File: src/rtl/fetch_queue.sv
// Instruction-fetch front end: sequential PC generation, memory handshake
// absorption and a DEPTH-entry {pc, inst} queue feeding decode.
module fetch_queue #(
    parameter int                XLEN     = 32,
    parameter int                DEPTH    = 4,
    parameter logic [XLEN-1:0]   RESET_PC = '0,
    parameter logic [XLEN-1:0]   NOP_INST = 32'h0000_0013
) (
    input  logic                     clk,
    input  logic                     rst,
    output logic [XLEN-1:0]          iaddr,
    output logic                     ireq,
    input  logic [XLEN-1:0]          idata,
    input  logic                     iready_n,
    input  logic                     redirect_valid,
    input  logic [XLEN-1:0]          redirect_pc,
    input  logic                     deq_ready,
    output logic                     deq_valid,
    output logic [XLEN-1:0]          deq_inst,
    output logic [XLEN-1:0]          deq_pc,
    output logic [XLEN-1:0]          deq_pcp4,
    output logic [4:0]               deq_rs1,
    output logic [4:0]               deq_rs2,
    output logic [$clog2(DEPTH):0]   count
);
    localparam int PW = $clog2(DEPTH);
    localparam int CW = PW + 1;

    // Handshakes: a word is taken from memory when ireq && !iready_n, and an
    // entry leaves to decode when deq_valid && deq_ready; redirect_valid
    // suppresses both and flushes, rst overrides everything.

    logic [XLEN-1:0] mem_pc   [DEPTH];
    logic [XLEN-1:0] mem_inst [DEPTH];
    logic [PW-1:0]   wr_ptr;
    logic [PW-1:0]   rd_ptr;
    logic [XLEN-1:0] fetch_pc;
    logic [XLEN-1:0] held_pc;
    logic            push;
    logic            pop;

    assign iaddr     = fetch_pc;
    assign ireq      = !rst && (count != CW'(DEPTH));
    assign deq_valid = (count != '0);
    assign push      = ireq && !iready_n && !redirect_valid;
    assign pop       = deq_valid && deq_ready && !redirect_valid;

    // When empty, the PC keeps showing whatever head was last presented.
    assign deq_pc    = deq_valid ? mem_pc[rd_ptr] : held_pc;
    assign deq_inst  = deq_valid ? mem_inst[rd_ptr] : NOP_INST;
    assign deq_pcp4  = deq_pc + XLEN'(4);
    assign deq_rs1   = deq_inst[19:15];
    assign deq_rs2   = deq_inst[24:20];

    always_ff @(posedge clk) begin
        if (push) begin
            mem_pc[wr_ptr]   <= fetch_pc;
            mem_inst[wr_ptr] <= idata;
        end
    end

    always_ff @(posedge clk) begin
        if (rst) begin
            fetch_pc <= RESET_PC;
            wr_ptr   <= '0;
            rd_ptr   <= '0;
            count    <= '0;
            held_pc  <= '0;
        end else if (redirect_valid) begin
            fetch_pc <= redirect_pc;
            wr_ptr   <= '0;
            rd_ptr   <= '0;
            count    <= '0;
            held_pc  <= deq_pc;
        end else begin
            held_pc <= deq_pc;
            if (push) begin
                wr_ptr   <= wr_ptr + PW'(1);
                fetch_pc <= fetch_pc + XLEN'(4);
            end
            if (pop) begin
                rd_ptr <= rd_ptr + PW'(1);
            end
            case ({push, pop})
                2'b10:   count <= count + CW'(1);
                2'b01:   count <= count - CW'(1);
                default: count <= count;
            endcase
        end
    end
endmodule

File: config.mk
export PLATFORM = ihp-sg13g2
export DESIGN_NAME = fetch_queue
export DESIGN_NICKNAME = d
export VERILOG_FILES = /design/src/rtl/fetch_queue.sv
export SDC_FILE = /design/constraint.sdc
export NUM_CORES = 1
export LEC_CHECK = 0
export ABC_AREA = 1
export BUFFER_PORTS_ARGS = -buffer_cell sg13g2_buf_2
export CORE_UTILIZATION = 52
export CTS_CLUSTER_SIZE = 5
export DETAILED_ROUTE_END_ITERATION = 8
export PLACE_DENSITY = 0.81
export SYNTH_ARGS = -nofsm -noshare
export SYNTH_HDL_FRONTEND = slang
export SYNTH_SLANG_ARGS = --single-unit
File: constraint.sdc
create_clock -name clk -period 3.1 [get_ports clk]
set_input_delay 0.31 -clock clk [delete_from_list [all_inputs] [get_ports clk]]
set_output_delay 0.31 -clock clk [all_outputs]
set_load 0.01 [all_outputs]
* Word level (Yosys, flattened, before mapping)
Memories as Yosys holds them, arrays and structs flattened. A register that Yosys moved wholly into a read port is not among the register bits.
Index checks and enable logic that the tools add are counted.
** Word-level totals
- Bits in registers :: 71
- RAM bits :: 256
- Input port bits :: 69
- Output and inout bits :: 143
- Logic and storage cells :: 39
- Memories :: 2
** Memory list
- mem_inst :: words 4, width 32, rd ports 1, clocked after memory_dff 1, wr ports 1, RTL line 34 : logic [XLEN-1:0] mem_inst [DEPTH];
- mem_pc :: words 4, width 32, rd ports 1, clocked after memory_dff 1, wr ports 1, RTL line 33 : logic [XLEN-1:0] mem_pc [DEPTH];
** Operators by class
- $add $sub $neg :: 6
- Equal/unequal tests :: 3
- Multiplexer cells :: 11
- Reduce and logical (&&, ||, !) cells :: 12
** Operators with widths (count)
- 2-to-1 mux 32 bit :: 4
- adder 32 x 3 -> 32 bit, second input constant :: 2
- 2-to-1 mux 2 bit :: 4
- case mux 3 bit (2 select lines) :: 1
- logical AND 1 bit :: 5
- adder 2 x 1 -> 2 bit, second input constant :: 2
- nonzero test 2 bit :: 2
- adder 3 x 1 -> 3 bit, second input constant :: 1
- zero test 1 bit :: 3
- != test 3 bit, second input constant :: 1
- nonzero test 3 bit :: 1
- subtractor 3 x 1 -> 3 bit, second input constant :: 1
- equality test 2 x 1 -> 1 bit, second input constant :: 1
- equality test 2 bit, second input constant :: 1
- 2-to-1 mux 1 bit :: 2
- OR reduction 2 bit :: 1

* Depth between registers and ports, before layout
- Depth after elaboration :: 6
- Gate-level depth with buffers :: 28
- Mapped depth without buffers :: 28

* Least setup slack after synthesis
No wires, ideal clock.
- Path kind :: register -> output
- Start point :: register count[1]
- End point :: output deq_pcp4[31]
- Arrival :: 2676 ps
- Required time :: 2790 ps
- Slack :: 114 ps
- Cell stages (with the launch flop) :: 21
- Buffers on the path :: 2
- Path through :: dfrbpq_1 > buf_8 > nor2_2 > nand2_2 > nand3_1 > nand2_2 > nor2_2 > nand4_1 > nor3_2 > nand4_1 > nor3_2 > nand4_1 > nor3_2 > nand4_1 > buf_4 > nor3_2 > nand4_1 > nor2_2 > nand3_1 > nand2_1 > nand2_1
** Between the ends
- Longest elaborated chain between the ends :: 3
** RTL lines
- start, declared :: RTL line 24 : output logic [$clog2(DEPTH):0] count
- start signal, assigned :: RTL line 85 : 2'b10: count <= count + CW'(1);
- start signal, assigned :: RTL line 86 : 2'b01: count <= count - CW'(1);
- start signal, assigned :: RTL line 87 : default: count <= count;
- nonzero test 3 bit :: RTL line 44 : assign deq_valid = (count != '0);
- 2-to-1 mux 32 bit :: RTL line 49 : assign deq_pc = deq_valid ? mem_pc[rd_ptr] : held_pc;
- adder 32 x 3 -> 32 bit :: RTL line 51 : assign deq_pcp4 = deq_pc + XLEN'(4);
- end, declared :: RTL line 21 : output logic [XLEN-1:0] deq_pcp4,
Every way passes these cells.

==> summary.md <==
| Metric | Value |
|---|---|
| Multi-input gate area | `10780 um2` |
| Metal4 wire length | `3.499 mm` |
| Total GRT Usage | `11.67%` |
| N_taps | `0` |
| Final wirelength | `66.53 mm` |
| Worst skew pair latency | `~400 ps` |
| Simple-gate share of the synthesized area | `17.14%` |
| Largest net degree at the start of global routing | `17` |
| Synth Area per Inst | `15.47 um2` |
| Sw Ratio | `16.44%` |
| Congestion Overflow GR | `0` |
| Dominant cell by count in the synthesized netlist | `o21ai_1` |
| Worst VDD drop | `8.877 mV` |
| DR DRC count | `0` |
| Area grow syn2layout | `33.99%` |
| Clock skew | `just under 7 ps` |
| Max-Cap Viols | `0` |
| Main combinational cell family by area after synthesis | `compound AO/OA/AOI/OAI gates` |
| Ports | `212` |
| Mux contribution to synthesized area | `0.2501%` |
| Routed Antenna Nets | `0` |
| Post-synth top cells | `384 x o21ai_1, 329 x dfrbpq_1, 314 x nand2_1, 179 x inv_1, 139 x buf_1` |
| First-iteration detailed-routing DRC count | `just under 1000` |
| Net Sw Power | `2118 uW` |
| Vias per cell | `5.622` |
| DR pass1 iterations | `5` |
| Post-synth top area cell | `dfrbpq_1` |
| Number of global-route vias before repair | `14958` |
| Filler instances | `2442` |
| Register area | `16130 um2` |
| Placed Instance Area | `33590 um2` |
| Total Die Area | `73580 um2` |
| Placer Congestion | `~0.58` |
| Slew HR | `83.95%` |
| Vias | `14942` |
| Initial antenna violation count | `0` |
| Worst path buffer plus inverter count | `10` |
| Post-route cell area | `38890 um2` |
| Leakage | `around 1.3 uW` |
| Hold_buf cts | `0` |
| Post-route setup TNS | `-2387 ps` |
| Post-detail-place hpwl | `48.18 mm` |
| Chip Width | `approximately 270 um` |
| Critical path class | `register to output port` |
| First-pass GRT wire length | `102.3 mm` |
| Worst-path clk slew | `20 ps` |
| Highest Clock Rate | `291.3 MHz` |
| Metal3 wire len | `between 20 and 30 mm` |
| Worst-Margin Slew | `402.5 ps` |
| Crit-path max FO | `5` |
| Power per standard cell area | `331.3 nW/um2` |
| Clock buffer depth | `3` |
| Most used DFF post-synth | `dfrbpq_1` |
| Mapped Cells | `1876` |
| Cell family with most CP delay | `simple AND/OR/NAND/NOR gates` |
| Avg WL per Cell | `approximately 25 um` |
| Logic pwr share | `4.4%` |
| Post-synth top area share | `55.53%` |
| Tcrit/Tclk final | `110.7%` |
| Post-synthesis register bit count | `329` |
| Initial Util | `about 53%` |
| Clk pwr share | `48.0%` |
| Post-synthesis compound-gate area fraction | `between 10% and 20%` |
| Slowest CP cell | `dfrbpq_2` |
| Post-Syn Area | `between 20000 and 30000 um2` |
| Die span in y | `between 200 and 300 um` |
| CTS buffer count | `83` |
| H-tree depth | `4` |
| Syn. warnings | `1` |
| RSZ-0062 raised after global routing | `yes` |
| Hold_ws | `around 130 ps` |
| Port Buffers | `about 210` |
| Pins over their fanout limit | `1` |
| HP Class | `primary input to register` |
| Crit start category | `register` |
| Final Hold Vio Count | `0` |
| Outcome | `finished with violations` |
| Worst Path Required | `~2800 ps` |
| CTS sink count | `329` |
| Share of layout cells above drive strength 1 | `14.75%` |
| Setup WS post-layout | `-333.2 ps` |
| Worst Setup End Kind | `output port` |
| WL Metal2 | `35.25 mm` |
| Sequential area share after synthesis | `55.53%` |
| TritonCTS clock tree | `done` |
| Clk root buf | `buf_8` |
| Post-synthesis xor/xnor area fraction | `under 10%` |
| # diodes | `0` |
| Arr. time, crit path | `3120 ps` |
| Sequential Power Share | `between 40% and 50%` |
| Critical Path Max Stage Delay | `210 ps` |
| Core ar. | `approximately 55000 um2` |
| Number of distinct library cells after synthesis | `31` |
| Endpoints failing setup | `10` |
| Slew Limit Fails | `0` |
| Power Internal | `~11000 uW` |
| Synth top area cells | `dfrbpq_1 56%, o21ai_1 12%, nand2_1 7.9%` |
| Standard-cell row count | `62` |
| Failing checks | `max-fanout violations, negative setup slack` |
| Crit path time final | `3433 ps` |
| Nets | `2714` |
[state kept, by name, indices dropped and copies added, names as in the netlist, named ones only]
| name | flops |
|---|---|
| mem_inst | 128 |
| wr_ptr | 2 |
| held_pc | 32 |
| mem_pc | 128 |
| rd_ptr | 2 |
| iaddr | 32 |
| count | 3 |
[power by group through the flow]
stage / combinational [uW] / clock (uW) / sequential, uW
5_1_grt: 636 / 6380 / 6140
4_1_cts: 552 / 6190 / 6130
6_report: 566 / 6190 / 6130
3_5_place_dp: 536 / 0 / 6170
3_3_place_gp: 515 / 0 / 6160
2_1_floorplan: 347 / 0 / 6140
[timing repair]
item,CTS,global route
pin swaps,16,15
resized for setup,33,24
endpoints found under the setup margin,16,25
gates cloned,0,0
setup buffers,105,10
hold endpoints to repair,0,0
[tightest hold or removal path, delay by kind of cell]
kind	cells	cell delay, ps
AOI/OAI and AO/OA	2	100
buffers and inverters	1	50
[kinds of logic after synthesis]
| family | Yosys count |
|---|---|
| mux | 4 |
| xor+xnor | 22 |
| simple gates | 619 |
| flops | 329 |
| compound gates | 571 |
| other cells | 1 |
| buf+inv | 330 |
[final timing paths]
| kind | start | endpoint | slack [ps] | cells past startpoint |
|---|---|---|---|---|
| setup reg to reg | register | held_pc[6] | -310 | 46 |
| hold / removal | redirect_pc[0] | iaddr[0] | 130 | 3 |
| hold reg to reg | mem_inst[0][18] | mem_inst[0][18] | 290 | 2 |
| setup / recovery | register | deq_pcp4[31] | -330 | 27 |
[placed cells by master, fill, tap and decap left out, types with 21 or more instances in the layout]
cell type / instances
o21ai_1: 384
tiehi: 329
dfrbpq_1: 323
nand2_1: 305
buf_1: 260
buf_2: 236
inv_1: 179
a21oi_1: 132
buf_16: 96
nor2_1: 80
nand2b_1: 71
nand3_1: 68
nor2b_1: 30
a22oi_1: 27
a21o_1: 23
xnor2_1: 21
[final cells by class]
| cell class | instances | area share (%) |
|---|---|---|
| clock buffer | 97 | 11.26 |
| sequential | 329 | 41.47 |
| clock inverter | 1 | 0.01400 |
| inverter | 183 | 2.641 |
| timing repair buffer | 503 | 10.76 |
| multi-input combinational | 1216 | 27.71 |
| tie | 329 | 6.140 |
[routing by layer]
metal,track usage [%],up-vias,part of all wire [%]
Metal5,0,-,0.0015
Metal4,0.6723,2,5.3
Metal3,17.83,544,42
Metal2,29.35,6759,53
Metal1,-,7637,-
[stage by stage]
stage | setup WS [ps] | total power [uW] | util, % | instances
2_1_floorplan | 113.5 | 6490 | - | 2204
3_3_place_gp | -57.12 | 6673 | 60.82 | 2468
3_5_place_dp | -167.7 | 6702 | 60.82 | 2468
4_1_cts | -169.6 | 12870 | 70.37 | 2671
5_1_grt | -611.2 | 13160 | 70.41 | 2658
6_report | -333.2 | 12880 | 70.41 | 2658
(Power assumes the default switching activity.)
